$ cat src/rtl/btn_report_tx.sv
// -----------------------------------------------------------------------------
// btn_report_tx
//
// Transmit side of the Pmod LED/button UART link. Debounces the three Pmod
// buttons and sends an ASCII report frame "B00<d>\n" at 8N1 whenever the
// debounced button state changes or a report is requested via QUERY.
// <d> is '0'..'7' = 0x30 + {BTN3,BTN2,BTN1}.
//
// Ports:
//   CLK    in   system clock (12 MHz)
//   RST    in   asynchronous reset, active-high
//   BTN1   in   raw button 1, asynchronous, high = pressed
//   BTN2   in   raw button 2
//   BTN3   in   raw button 3
//   QUERY  in   single-cycle pulse, requests a report of the current state
//   TX     out  UART serial out, idle high
//   BUSY   out  high while a frame is being transmitted
// -----------------------------------------------------------------------------
module btn_report_tx #(
  parameter int CLK_PER_BIT     = 104,
  parameter int DEBOUNCE_CYCLES = 12000
) (
  input  logic CLK,
  input  logic RST,
  input  logic BTN1,
  input  logic BTN2,
  input  logic BTN3,
  input  logic QUERY,
  output logic TX,
  output logic BUSY
);

  localparam int DBW = $clog2(DEBOUNCE_CYCLES + 1);
  localparam int BW  = $clog2(CLK_PER_BIT + 1);

  localparam logic [DBW-1:0] DB_LAST   = DBW'(DEBOUNCE_CYCLES - 1);
  localparam logic [BW-1:0]  BAUD_LAST = BW'(CLK_PER_BIT - 1);

  typedef enum logic [2:0] {
    IDLE,
    START,
    DATA,
    STOP,
    NEXT
  } state_t;

  // ---------------------------------------------------------------------------
  // Synchroniser and debounce
  // ---------------------------------------------------------------------------
  logic [2:0]     sync1;
  logic [2:0]     sync2;
  logic [2:0]     stable;          // debounced mask {BTN3,BTN2,BTN1}
  logic [DBW-1:0] db_cnt [3];

  // NOTE: the counter array is reset like any other register so the
  // debounce starts from a known zero count after RST, not from power-up junk.
  always_ff @(posedge CLK or posedge RST) begin
    if (RST) begin
      sync1  <= '0;
      sync2  <= '0;
      stable <= '0;
      for (int i = 0; i < 3; i++) db_cnt[i] <= '0;
    end else begin
      // NOTE: non-blocking assignments make sync1 -> sync2 a true two-stage
      // pipeline; blocking here would collapse both flops into one.
      sync1 <= {BTN3, BTN2, BTN1};
      sync2 <= sync1;
      for (int i = 0; i < 3; i++) begin
        if (sync2[i] != stable[i]) begin
          // Counting the DEBOUNCE_CYCLES-th disagreeing cycle accepts the level.
          if (db_cnt[i] == DB_LAST) begin
            stable[i] <= sync2[i];
            db_cnt[i] <= '0;
          end else begin
            db_cnt[i] <= db_cnt[i] + DBW'(1);
          end
        end else begin
          db_cnt[i] <= '0;
        end
      end
    end
  end

  // ---------------------------------------------------------------------------
  // Frame byte selection
  // ---------------------------------------------------------------------------
  logic [2:0] snap;        // mask latched when a frame starts
  logic [2:0] byte_idx;    // 0..4 within the frame
  logic [7:0] cur_byte;

  // NOTE: cur_byte gets a default before the case so no path leaves it
  // unassigned, which would otherwise infer a latch.
  always_comb begin
    cur_byte = 8'h0A;
    case (byte_idx)
      3'd0:    cur_byte = 8'h42;            // 'B'
      3'd1:    cur_byte = 8'h30;            // '0'
      3'd2:    cur_byte = 8'h30;            // '0'
      3'd3:    cur_byte = {5'b00110, snap}; // 0x30 + mask
      default: cur_byte = 8'h0A;            // '\n'
    endcase
  end

  // ---------------------------------------------------------------------------
  // Pending flag and UART transmit FSM
  // ---------------------------------------------------------------------------
  state_t        state;
  logic          pending;
  logic [2:0]    mask_q;   // previous debounced mask, for change detection
  logic [BW-1:0] baud;
  logic [2:0]    bit_idx;
  logic [7:0]    shreg;

  always_ff @(posedge CLK or posedge RST) begin
    if (RST) begin
      state    <= IDLE;
      pending  <= 1'b0;
      mask_q   <= '0;
      snap     <= '0;
      byte_idx <= '0;
      baud     <= '0;
      bit_idx  <= '0;
      shreg    <= '0;
      TX       <= 1'b1;
      BUSY     <= 1'b0;
    end else begin
      mask_q <= stable;

      // A new event wins over the clear caused by leaving IDLE, so an event
      // in that exact cycle still produces a follow-up frame.
      if (stable != mask_q || QUERY) begin
        pending <= 1'b1;
      end else if (state == IDLE && pending) begin
        pending <= 1'b0;
      end

      case (state)
        IDLE: begin
          TX   <= 1'b1;
          BUSY <= 1'b0;
          if (pending) begin
            state    <= START;
            snap     <= stable;
            byte_idx <= '0;
            baud     <= '0;
            TX       <= 1'b0;
            BUSY     <= 1'b1;
          end
        end

        START: begin
          if (baud == BAUD_LAST) begin
            state   <= DATA;
            baud    <= '0;
            bit_idx <= '0;
            TX      <= cur_byte[0];
            shreg   <= {1'b0, cur_byte[7:1]};
          end else begin
            baud <= baud + BW'(1);
          end
        end

        DATA: begin
          if (baud == BAUD_LAST) begin
            baud <= '0;
            if (bit_idx == 3'd7) begin
              state <= STOP;
              TX    <= 1'b1;
            end else begin
              bit_idx <= bit_idx + 3'd1;
              TX      <= shreg[0];
              shreg   <= {1'b0, shreg[7:1]};
            end
          end else begin
            baud <= baud + BW'(1);
          end
        end

        STOP: begin
          if (baud == BAUD_LAST) begin
            state <= NEXT;
            baud  <= '0;
          end else begin
            baud <= baud + BW'(1);
          end
        end

        NEXT: begin
          // One extra clock between characters while the byte index steps.
          if (byte_idx < 3'd4) begin
            state    <= START;
            byte_idx <= byte_idx + 3'd1;
            TX       <= 1'b0;
          end else begin
            state <= IDLE;
            BUSY  <= 1'b0;
          end
        end

        default: begin
          state <= IDLE;
          TX    <= 1'b1;
          BUSY  <= 1'b0;
        end
      endcase
    end
  end

endmodule

$ cat config.mk
export PLATFORM = asap7
export DESIGN_NAME = btn_report_tx
export DESIGN_NICKNAME = d
export VERILOG_FILES = /design/src/rtl/btn_report_tx.sv
export SDC_FILE = /design/constraint.sdc
export NUM_CORES = 1
export LEC_CHECK = 0
export BUFFER_PORTS_ARGS = -buffer_cell BUFx4_ASAP7_75t_R
export CORE_MARGIN = 1.2
export CORE_UTILIZATION = 62
export CORNER = TC
export DETAILED_ROUTE_END_ITERATION = 10
export PLACE_DENSITY = 0.89
export SYNTH_ARGS = -nofsm -noshare
export SYNTH_HDL_FRONTEND = slang
export SYNTH_SLANG_ARGS = --single-unit
$ cat constraint.sdc
# times in ps, capacitances in fF
create_clock -name CLK -period 390 [get_ports CLK]
set_clock_uncertainty 5 [all_clocks]
set_input_delay 19.5 -clock CLK [delete_from_list [all_inputs] [get_ports CLK]]
set_output_delay 19.5 -clock CLK [all_outputs]
set_load 1 [all_outputs]
# Yosys cells after proc, flatten, opt, wreduce, memory -nomap -nowiden
# Index checks and enable logic that the tools add are counted.
# totals
in_bits,6
word_cells,110
out_inout_bits,2
ff_bits,84
# op_classes
bitwise_logic,2
n_reduce_logical,20
n_mux,39
n_lt_le_gt_ge,1
eq_ne,24
add_sub_neg,6
# op_table
cell,n
2-to-1 mux 14 bit,6
adder 14 x 1 -> 14 bit (second input constant),3
== test 14 bit (second input constant),3
2-to-1 mux 3 bit,10
2-to-1 mux 8 bit,3
case mux 7 bit (3 select lines),1
!= test 2 bit (second input constant),8
case mux 8 bit (2 select lines),1
case mux 3 bit (5 select lines),1
2-to-1 mux 7 bit,2
case mux 7 bit (2 select lines),1
== test 3 x 2 -> 1 bit (second input constant),4
case mux 3 bit (2 select lines),2
AND reduction 2 bit,6
2-to-1 mux 1 bit,10
AND reduction 4 bit,2
nonzero test 2 bit,4
adder 7 x 1 -> 7 bit (second input constant),1
== test 7 bit (second input constant),1
adder 3 x 1 -> 3 bit (second input constant),2
== test 3 x 1 -> 1 bit (second input constant),2
== test 3 bit (second input constant),2
zero test 3 bit,2
case mux 1 bit (5 select lines),1
11 further kinds,14

# Logic depth before layout (Yosys ltp)
# Gate-level depths: netlist (run 1).
# logic_depth
ltp_word,5
mapped_depth,7
mapped_depth_nobuf,5

# Worst setup path before layout (run 1)
# OpenSTA, ideal clock, no wires.
# synth_path
path_type,register to register
from,register db_cnt[14] (netlist name)
to,register db_cnt[27] (netlist name)
arrival_ps,288.3
slack_ps,78.2
setup_time_ps,18.5
path_buffers,0
stages_incl_launch_ff,6
synth_period_minus_slack_ps,311.8
cell_sequence,DFFASRHQNx1 OR5x1 OR5x1 OR3x1 XOR2x2 AND2x4
# synth_between
elab_chain_cells,3
elab_cells_between_ends,4
cone_classes,add/sub (1); eq/ne (1); mux (2)
# synth_lines
element,line_no,source
from (decl),53,logic [DBW-1:0] db_cnt [3];
"from (signal, indexed assignment)",75,db_cnt[i] <= db_cnt[i] + DBW'(1);
adder 14 x 1 -> 14 bit / == test 14 bit (equally long branches),"75, 71",
2-to-1 mux 14 bit (*),71,if (db_cnt[i] == DB_LAST) begin
2-to-1 mux 14 bit (*),69,if (sync2[i] != stable[i]) begin
# Every way passes the cells marked *; elsewhere a longest branch is shown, timed or not.
# A chain may end at the register's enable or synchronous reset.

# Worst setup path in the final report (run 1)
# layout_path
from,register db_cnt[28] (netlist name)
to,register db_cnt[39] (netlist name)
# Same word-level chain as after synthesis.

==> results of run 1 <==
-- sequential cells by signal (all words and copies together), names as in the netlist --
name      flops
db_cnt       42
baud          7
shreg         6
bit_idx       3
byte_idx      3
mask_q        3
snap          3
stable        3
state         3
sync1         3
sync2         3
BUSY          1
TX            1
pending       1
-- layer usage --
| layer | vias to the layer above | global-route usage [%] | share of wire [%] |
|---|---|---|---|
| M1 | 1452 | - | - |
| M2 | 2135 | 17.39 | 36 |
| M3 | 219 | 16.74 | 55 |
| M4 | 19 | 1.471 | 7.5 |
| M5 | 0 | 2.178 | 1.8 |
| M6 | 0 | 0 | 0 |
| M7 | - | 0 | 0 |
-- worst max path at each step --
stage / startpoint / endpoint / slack [ps] / depth (start not counted)
finish: db_cnt[28]$_DFF_PP0_ / db_cnt[39]$_DFF_PP0_ / 56 / 5
global route: db_cnt[28]$_DFF_PP0_ / db_cnt[39]$_DFF_PP0_ / 49 / 5
CTS: db_cnt[28]$_DFF_PP0_ / db_cnt[39]$_DFF_PP0_ / 56 / 5
detailed placement: db_cnt[28]$_DFF_PP0_ / db_cnt[39]$_DFF_PP0_ / 64 / 5
global placement: db_cnt[28]$_DFF_PP0_ / db_cnt[39]$_DFF_PP0_ / 71 / 5
floorplan: RST / TX$_DFFE_PP1P_ / 52 / 1
-- stage by stage --
step | hold slack, ps | setup WS (ps) | power [mW] | util (%) | cells
after floorplan | 4.124 | 52.25 | 0.3150 | - | 462
after global placement | 27.01 | 71.45 | 0.3306 | 71.16 | 536
after detailed placement | 27.08 | 64.43 | 0.3341 | 71.16 | 536
after CTS | 0.5232 | 55.94 | 0.4557 | 73.38 | 562
after global routing | 0.9009 | 48.75 | 0.4726 | 73.62 | 565
final | 5.355 | 55.66 | 0.4559 | 73.62 | 565
-- final cells by class --
type,count,area share [%]
sequential,82,46.23
tie,82,5.334
inverter,33,2.168
clock inverter,4,0.4770
multi-input combinational,257,38.10
timing repair buffer,25,3.209
clock buffer,12,1.453
tap,70,3.036
-- power by group --
group / internal, mW / switching [mW] / total, mW
Sequential: 0.179 / 0.0191 / 0.198
Combinational: 0.0602 / 0.0732 / 0.133
Clock: 0.0412 / 0.0828 / 0.124
Total: 0.281 / 0.175 / 0.456
-- logic make-up (layout without fill, tap and decap cells) --
family | Yosys count | in the layout | share of synthesized area, %
DFF | 82 | 82 | 52.81
buffers and inverters | 41 | 74 | 3.592
other | 1 | 82 | 0.07431
AOI/OAI and AO/OA | 63 | 63 | 11.52
xor gates and xnor gates | 15 | 15 | 4.087
and+or+nand+nor | 179 | 179 | 27.92
-- worst max-delay path: cells and delay by family (launching register included) --
kind / cells / cell delay (ps)
compound gates: 1 / 27
flops: 1 / 82
simple gates: 4 / 203
-- cell usage in the layout, fill, tap and decap left out, types with 2 or more instances in the layout --
master,n
NOR2x1,10
AND2x2,17
AO21x1,13
AND4x1,5
TIEHIx1,82
INVx4,2
INVx1,32
XOR2x2,14
OR3x1,24
DFFASRHQNx1,82
BUFx3,4
OR5x1,12
AO32x1,2
BUFx2,24
AND5x1,2
OAI21x1,14
OR4x1,11
OA211x2,5
NAND2x1,43
BUFx4,7
AND3x1,37
AOI21x1,7
INVx3,2
OR2x2,16
OA21x2,19
==> impl_metrics.csv, run 1 <==
group,metric,value,unit
route,drt_iter0_drc,119,
final_layout,final_layout_size_suffix_gt1_share,23.23,%
timing,report.final.slew_viol_count,0,
placed_design,placed_area,65.00,sq um
worst_setup_path,crit_fanout,9,
clock_tree,cts_num_sinks,82,
worst_setup_path,crit_path_end_kind,"flop",
placed_design,io_buffer_count,7,
global_routing,grt_pass1_wl,1566,um
worst_setup_path,crit_chain,"OR5x1 > OR5x1 > OR3x1 > NAND2x1 > OA211x2",
timing,setup_viol,0,
timing,tightest_slew,163.5,ps
synthesis,yosysWarnings,1,
timing,fmax,2.991,GHz
global_routing,grt_pass1_vias,3510,
route,first_pass_iters,4,
placed_design,place.gp.congestion,0.5648,
worst_setup_path,cp_slowest_cell,"DFFASRHQNx1",
worst_setup_path,r2r-end,"db_cnt[39]$_DFF_PP0_",
run_status,outcome,"finished, final reports clean",
route,num_vias,3825,
final_layout,seq_area,31.08,sq um
final_layout,fin_area,67.24,sq um
synthesis,synthTopCellsByCount,"DFFASRHQNx1, NAND2x1, AND3x1",
route,viasPerCell,6.770,
clock_tree,post-cts-setup-buffers,0,
clock_tree,cts.root.buffer_cell,"BUFx2",
min_path,hold_class,"input port to flop",
synthesis,synth_ff_type,"DFFASRHQNx1",
route,drc,0,
floorplan,die_x,12.14,um
floorplan,start_util,64.44,%
synthesis,synth_area_leaders,"DFFASRHQNx1, NAND2x1, AND3x1",
synthesis,async_reset_ff_share,100.0,%
final_layout,multi_input_area,25.62,sq um
synthesis,syn_area,58.86,sq um
synthesis,synth.distinct_cells,29,
route,wl_m2,324,um
synthesis,yosysSeqAreaShare,52.81,%
synthesis,yosysTopAreaCell,"DFFASRHQNx1",
final_layout,area_growth,14.24,%
global_routing,overflow,0,
worst_setup_path,arrival,378,ps
run,maxCapViolCount,0,
worst_setup_path,reg2reg_depth,5,
clock_tree,cts-resized-gates,0,
timing,final.setup.tns,0,ps
min_path,min_path_cells,3,
floorplan,core_area,91.34,sq um
synthesis,synth_top_area_share,52.81,%
worst_setup_path,crit_required,433,ps
synthesis,ys_seq_elements,82,
route,routed_wl,909,um
min_path,hp-start,"QUERY",
timing,period_minus_slack,334.3,ps
clock_tree,clk_path_buf_depth,2,
worst_setup_path,path_common_cell,"OR5x1",
power_and_ir_drop,leakage,44.18,nW
timing,slew_headroom,48.92,%
synthesis,synth_area_per_cell,0.1545,sq um
timing,period_share,85.73,%
synthesis,syn_inst,381,
clock_tree,cts_inserted_buffers,9,
worst_setup_path,r2r-start,"db_cnt[28]$_DFF_PP0_",
clock_tree,clk_pin_slew,38,ps
worst_setup_path,cp-start-kind,"flop",
floorplan,placementRows,35,
route,ant_nets,0,
min_path,min_to,"pending$_DFFE_PP0P_",
floorplan,die_h,12.14,um
power_and_ir_drop,ir_drop,2.292,mV
global_routing,grt_usage,7.757,%
clock_tree,clk_latency,66,ps
worst_setup_path,crit_type,"flop to flop",
timing,hold_viol,0,
synthesis,synth.most_common_cell,"DFFASRHQNx1",
final_layout,fillers,438,
timing,rsz0062_at_grt,"false",
clock_tree,tritoncts,"built",
worst_setup_path,crit_path_max_incr_delay,82,ps
floorplan,die-area,147.5,sq um
final_layout,insertedDiodeCount,0,
worst_setup_path,rrSetupSlack,56,ps
floorplan,ios,8,
global_routing,grt_max_degree,46,
clock_tree,h-tree-depth,3,
placed_design,dp_hpwl,634.1,um
power_and_ir_drop,powerDensity,6780,mW/mm^2
clock_tree,holdBufCountCts,10,
route,dr_wl_m3,500,um
final_layout,fin_nets,496,
route,wire_per_inst,1.609,um
route,m4WireLength,68,um
(Power assumes the default switching activity.)
==> run 2, diff against run 1 <==
--- a/config.mk
+++ b/config.mk
@@ -5,12 +5,14 @@
 export SDC_FILE = /design/constraint.sdc
 export NUM_CORES = 1
 export LEC_CHECK = 0
+export ABC_AREA = 1
 export BUFFER_PORTS_ARGS = -buffer_cell BUFx4_ASAP7_75t_R
 export CORE_MARGIN = 1.2
-export CORE_UTILIZATION = 62
+export CORE_UTILIZATION = 63
 export CORNER = TC
 export DETAILED_ROUTE_END_ITERATION = 10
-export PLACE_DENSITY = 0.89
+export HOLD_SLACK_MARGIN = 5.0
+export PLACE_DENSITY = 0.9
 export SYNTH_ARGS = -nofsm -noshare
 export SYNTH_HDL_FRONTEND = slang
 export SYNTH_SLANG_ARGS = --single-unit
==> run 2 against run 1 <==
Against the previous run:
- combinational power up 71%
- sequential power up 9%
- final cell count up 19%
- flip-flop and latch count unchanged
- die area up 10%
- area after synthesis grew 15%
- via count increased by 11%
- clock-buffer cell count is 2 higher
- synthesized cell count rose by 26%
- worst hold slack better by 4.4 ps
- critical path type unchanged
- largest power group is now combinational cells
==> impl_metrics.csv, run 2 <==
group,metric,value,unit
run_status,outcome,"finished, final reports clean",
timing,fmax,3.373,GHz
floorplan,die-area,162.6,sq um
route,routed_wl,1010,um
synthesis,synth_ff_type,"DFFASRHQNx1",
worst_setup_path,reg2reg_depth,6,
run,maxCapViolCount,0,
global_routing,overflow,0,
clock_tree,tritoncts,"built",
synthesis,yosys.area_share.simple,29.83,%
clock_tree,post-cts-setup-buffers,0,
clock_tree,cts_inserted_buffers,9,
final_layout,insertedDiodeCount,0,
worst_setup_path,crit_fanout,12,
synthesis,synth_area_per_cell,0.1406,sq um
route,wire_per_inst,1.507,um
clock_tree,cts.root.buffer_cell,"BUFx2",
route,num_vias,4236,
synthesis,syn_area,67.49,sq um
timing,tightest_slew,120.9,ps
timing,slew_headroom,62.23,%
synthesis,synth_area_leaders,"DFFASRHQNx1, NAND2x1, NOR2x1",
worst_setup_path,arrival,338,ps
power_and_ir_drop,leakage,47.56,nW
route,drt_iter0_drc,82,
synthesis,synth_comb_area_leader,"simple AND/OR/NAND/NOR gates",
placed_design,dp_cells,639,
timing,hold_viol,0,
synthesis,async_reset_ff_share,100.0,%
route,viasPerCell,6.322,
timing,setup_slack,93.57,ps
synthesis,synth_top_area_share,46.06,%
synthesis,synth_compound_area_share,15.29,%
timing,period_minus_slack,296.4,ps
final_layout,utilization,73.93,%
final_layout,top_register,"db_cnt",
clock_tree,clk_latency,67,ps
floorplan,core_area,102.5,sq um
final_layout,final_layout_size_suffix_gt1_share,14.93,%
route,first_pass_iters,4,
clock_tree,holdBufCountCts,16,
final_layout,fin_area,75.77,sq um
route,dr_wl_m3,544,um
synthesis,synth.most_common_cell,"DFFASRHQNx1",
floorplan,die_x,12.75,um
clock_tree,h-tree-depth,3,
final_layout,largest_reg_flops,42,
route,wl_m2,366,um
timing,rsz0062_at_grt,"false",
power_and_ir_drop,powerDensity,7633,mW/mm^2
synthesis,syn_inst,480,
worst_setup_path,crit_path_end_kind,"flop",
worst_setup_path,crit_required,432,ps
timing,report.final.slew_viol_count,0,
clock_tree,cts-resized-gates,0,
synthesis,yosysSeqAreaShare,46.06,%
synthesis,synth.distinct_cells,33,
placed_design,dp_slack,97.54,ps
timing,period_share,76.01,%
placed_design,io_buffer_count,7,
timing,whs,9.773,ps
final_layout,post_layout_nonfiller_instances,670,
global_routing,grt_max_degree,42,
global_routing,grt_usage,8.031,%
final_layout,mostFrequentLayoutCells,"DFFASRHQNx1, TIEHIx1, INVx1, NAND2x1, NOR2x1",
clock_tree,cts_num_sinks,82,
timing,setup_viol,0,
worst_setup_path,rrSetupSlack,94,ps
floorplan,start_util,65.85,%
floorplan,ios,8,
min_path,hold_class,"input port to async pin",
timing,final.setup.tns,0,ps
synthesis,yosysWarnings,1,
worst_setup_path,cp-start-kind,"flop",
global_routing,grt_pass1_vias,4080,
power_and_ir_drop,finalPower,0.5784,mW
route,m4WireLength,82,um
worst_setup_path,r2r-end,"bit_idx[0]$_DFFE_PP0P_",
final_layout,area_growth,12.27,%
synthesis,yosysTopAreaCell,"DFFASRHQNx1",
route,drc,0,
power_and_ir_drop,ir_drop,4.903,mV
worst_setup_path,r2r-start,"baud[0]$_DFFE_PP0P_",
floorplan,die_h,12.75,um
synthesis,yosys.area_share.xor_xnor,2.376,%
worst_setup_path,crit_type,"flop to flop",
route,ant_nets,0,
final_layout,top_regs,"db_cnt (42), baud (7), shreg (6)",
clock_tree,clk_pin_slew,38,ps
synthesis,synthTopCellsByCount,"DFFASRHQNx1, INVx1, NAND2x1",
floorplan,placementRows,37,
placed_design,dp_hpwl,771.6,um
synthesis,synth_fa_ha_area_share,0,%
synthesis,ys_seq_elements,82,
placed_design,place.gp.congestion,0.5386,
global_routing,grt_pass1_wl,1765,um
placed_design,placed_area,73.24,sq um
clock_tree,clk_path_buf_depth,2,
final_layout,fin_nets,598,
==> run 2: critical path, cell delays in order (launching register included) <==
cell,delay (ps)
DFFASRHQNx1,83
NOR2x1,33
NAND3x1,36
NOR2x2,35
NAND2x2,52
NAND2x1,21
OAI21x1,11
==> run 2: worst max-delay path by stage <==
| stage | start | endpoint | cells past startpoint |
|---|---|---|---|
| 2_1_floorplan | RST | TX$_DFFE_PP1P_ | 1 |
| 3_3_place_gp | baud[0]$_DFFE_PP0P_ | bit_idx[1]$_DFFE_PP0P_ | 6 |
| 3_5_place_dp | baud[0]$_DFFE_PP0P_ | bit_idx[1]$_DFFE_PP0P_ | 6 |
| 4_1_cts | baud[0]$_DFFE_PP0P_ | bit_idx[1]$_DFFE_PP0P_ | 6 |
| 5_1_grt | baud[0]$_DFFE_PP0P_ | bit_idx[0]$_DFFE_PP0P_ | 6 |
| 6_report | baud[0]$_DFFE_PP0P_ | bit_idx[0]$_DFFE_PP0P_ | 6 |
==> run 2: logic make-up (layout without fill, tap and decap cells) <==
group                     count (synthesis)  count (layout)
xor gates and xnor gates                 10              10
and+or+nand+nor                         210             210
buffers and inverters                    83             118
AOI/OAI and AO/OA                        94              94
DFF                                      82              82
other                                     1              82
==> run 2: report_power, final <==
part / internal (mW) / switching [mW]
Combinational: 0.0924 / 0.136
Clock: 0.0532 / 0.0804
Sequential: 0.188 / 0.0279
==> run 2: cell type report <==
cell class	instances	area (sq um)
clock buffer	14	1.283
clock inverter	1	0.08748
fill	491	26.73
inverter	78	3.455
multi-input combinational	314	32.06
sequential	82	31.08
tap	74	2.158
tie	82	3.587
timing repair buffer	25	2.056
==> run 2: per-layer routing <==
layer,track usage (%),vias to the layer above,share of wire (%)
M7,0,-,0
M6,0,0,0
M5,1.967,0,1.6
M4,2.080,18,8.1
M3,17.56,200,54
M2,17.47,2334,36
M1,-,1684,-
==> run 3, diff against run 2 <==
==> constraint.sdc (replaced) <==
# times in ps, capacitances in fF
create_clock -name CLK -period 290 [get_ports CLK]
set_clock_uncertainty 5 [all_clocks]
set_input_delay 14.5 -clock CLK [delete_from_list [all_inputs] [get_ports CLK]]
set_output_delay 14.5 -clock CLK [all_outputs]
set_load 1 [all_outputs]
==> run 3 against run 2 <==
Against the previous run:
- wire length is 6.6% higher
- clock power is 33% higher
- worst hold slack better by 6.2 ps
- sequential share of layout area is 0.68 points lower
- core utilization is 1.3 points higher
- maximum frequency is 5.7% higher
- critical path type unchanged
- largest power group unchanged
==> impl_metrics.csv, run 3 (synthesis results as in run 2) <==
group,metric,value,unit
worst_setup_path,cp_slowest_cell,"DFFASRHQNx1",
route,wl_m2,382,um
placed_design,place.gp.congestion,0.5616,
clock_tree,clk_latency,69,ps
clock_tree,clk_pin_slew,42,ps
worst_setup_path,path_common_cell,"NOR2x1",
worst_setup_path,crit_family,"simple AND/OR/NAND/NOR gates",
worst_setup_path,arrival,325,ps
route,num_vias,4371,
power_and_ir_drop,powerDensity,10360,mW/mm^2
clock_tree,cts_num_sinks,82,
min_path,hold_class,"input port to async pin",
global_routing,grt_pass1_wl,1873,um
global_routing,grt_max_degree,41,
clock_tree,h-tree-depth,3,
timing,setup_viol,0,
worst_setup_path,cp-start-kind,"flop",
worst_setup_path,crit_required,335,ps
placed_design,io_buffer_count,7,
final_layout,mostFrequentLayoutCells,"DFFASRHQNx1, TIEHIx1, INVx1, NAND2x1, NOR2x1",
timing,report.final.slew_viol_count,0,
power_and_ir_drop,ir_drop,6.967,mV
route,viasPerCell,6.372,
placed_design,dp_slack,19.16,ps
run_status,outcome,"finished, final reports clean",
route,ant_nets,0,
placed_design,dp_hpwl,792.6,um
timing,final.setup.tns,0,ps
final_layout,fin_nets,613,
floorplan,die_x,12.75,um
timing,period_share,96.70,%
final_layout,insertedDiodeCount,0,
run,maxCapViolCount,0,
timing,fmax,3.566,GHz
route,drt_iter0_drc,142,
clock_tree,clk_path_buf_depth,2,
timing,tightest_slew,107.7,ps
final_layout,utilization,75.18,%
route,routed_wl,1077,um
floorplan,core_area,102.5,sq um
route,m4WireLength,84,um
clock_tree,tritoncts,"built",
final_layout,top_regs,"db_cnt (42), baud (7), shreg (6)",
worst_setup_path,r2r-start,"state[1]$_DFFE_PP0P_",
route,drc,0,
floorplan,ios,8,
final_layout,top_register,"db_cnt",
global_routing,overflow,0,
power_and_ir_drop,leakage,49.37,nW
timing,slew_headroom,66.34,%
worst_setup_path,crit_type,"flop to flop",
timing,rsz0062_at_grt,"false",
worst_setup_path,rrSetupSlack,10,ps
floorplan,placementRows,37,
floorplan,start_util,65.85,%
clock_tree,cts.root.buffer_cell,"BUFx2",
global_routing,grt_usage,8.493,%
power_and_ir_drop,finalPower,0.7982,mW
final_layout,largest_reg_flops,42,
timing,period_minus_slack,280.4,ps
timing,setup_slack,9.567,ps
route,first_pass_iters,2,
worst_setup_path,critPathBufInv,2,
worst_setup_path,crit_path_end_kind,"flop",
route,dr_wl_m3,594,um
final_layout,area_growth,14.17,%
timing,hold_viol,0,
worst_setup_path,crit_path_max_incr_delay,97,ps
worst_setup_path,crit_chain,"INVx3 > AND3x4 > BUFx3 > NAND2x1 > NAND3x1 > NOR2x1 > NOR2x1",
worst_setup_path,reg2reg_depth,7,
global_routing,grt_pass1_vias,4230,
worst_setup_path,crit_fanout,9,
final_layout,final_layout_size_suffix_gt1_share,17.16,%
clock_tree,cts_inserted_buffers,9,
route,wire_per_inst,1.570,um
worst_setup_path,r2r-end,"state[0]$_DFFE_PP0P_",
clock_tree,cts-resized-gates,0,
floorplan,die-area,162.6,sq um
floorplan,die_h,12.75,um
## run 3: cell types whose count changed in the layout (fill, tap and decap cells not counted), sizes merged
cell / change
BUF: +12
INV: +4
## run 3: routing by layer
metal  GRT usage [%]  share of wire (%)  up-vias
M6                 0                  0        0
M5             1.942                1.5        0
M2             19.25                 35     2434
M4             1.765                7.8       16
M7                 0                  0        -
M1                 -                  -     1715
M3             18.38                 55      206
## run 3: repair_timing
item | CTS | global route
hold buffers | 18 | 4
setup buffers | 0 | 0
hold endpoints to repair | 28 | 4
## run 3: how the worst max path moves through the flow
stage	slack (ps)	end	depth (start not counted)	start
finish	10	state[0]$_DFFE_PP0P_	7	state[1]$_DFFE_PP0P_
global route	2	state[0]$_DFFE_PP0P_	7	state[1]$_DFFE_PP0P_
CTS	12	shreg[5]$_DFFE_PP0P_	6	state[1]$_DFFE_PP0P_
detailed placement	19	shreg[5]$_DFFE_PP0P_	6	state[0]$_DFFE_PP0P_
global placement	26	shreg[0]$_DFFE_PP0P_	6	state[1]$_DFFE_PP0P_
floorplan	27	shreg[2]$_DFFE_PP0P_	7	baud[0]$_DFFE_PP0P_
## run 3: power by group
group	internal, mW	total [mW]	leakage, nW	switching [mW]
Clock	0.0556	0.178	1.48	0.122
Combinational	0.141	0.340	35.6	0.199
Sequential	0.253	0.280	12.3	0.0275
Total	0.449	0.798	49.4	0.349
## run 3: worst register-to-register path, delay by kind of cell (launching register included)
kind | cells | stage delay (ps)
flops | 1 | 97
simple gates | 5 | 113
buf+inv | 2 | 47
## run 3: area by class of cell
class                           count  area, sq um
Multi-Input combinational cell    314        32.06
Sequential cell                    82        31.08
Fill cell                         523        25.44
Tie cell                           82        3.587
Inverter                           78        3.455
Timing Repair Buffer               40        3.339
Tap cell                           74        2.158
Clock buffer                       11       0.9040
Clock inverter                      5       0.4666
## run 3: per-stage QoR
step | std cells | area, sq um | hold slack, ps
floorplan | 561 | 71.05 | -0.8761
global placement | 648 | 74.08 | 22.07
detailed placement | 648 | 74.08 | 22.08
CTS | 682 | 76.76 | 6.294
global route | 686 | 77.06 | 10.38
finish | 686 | 77.06 | 15.98
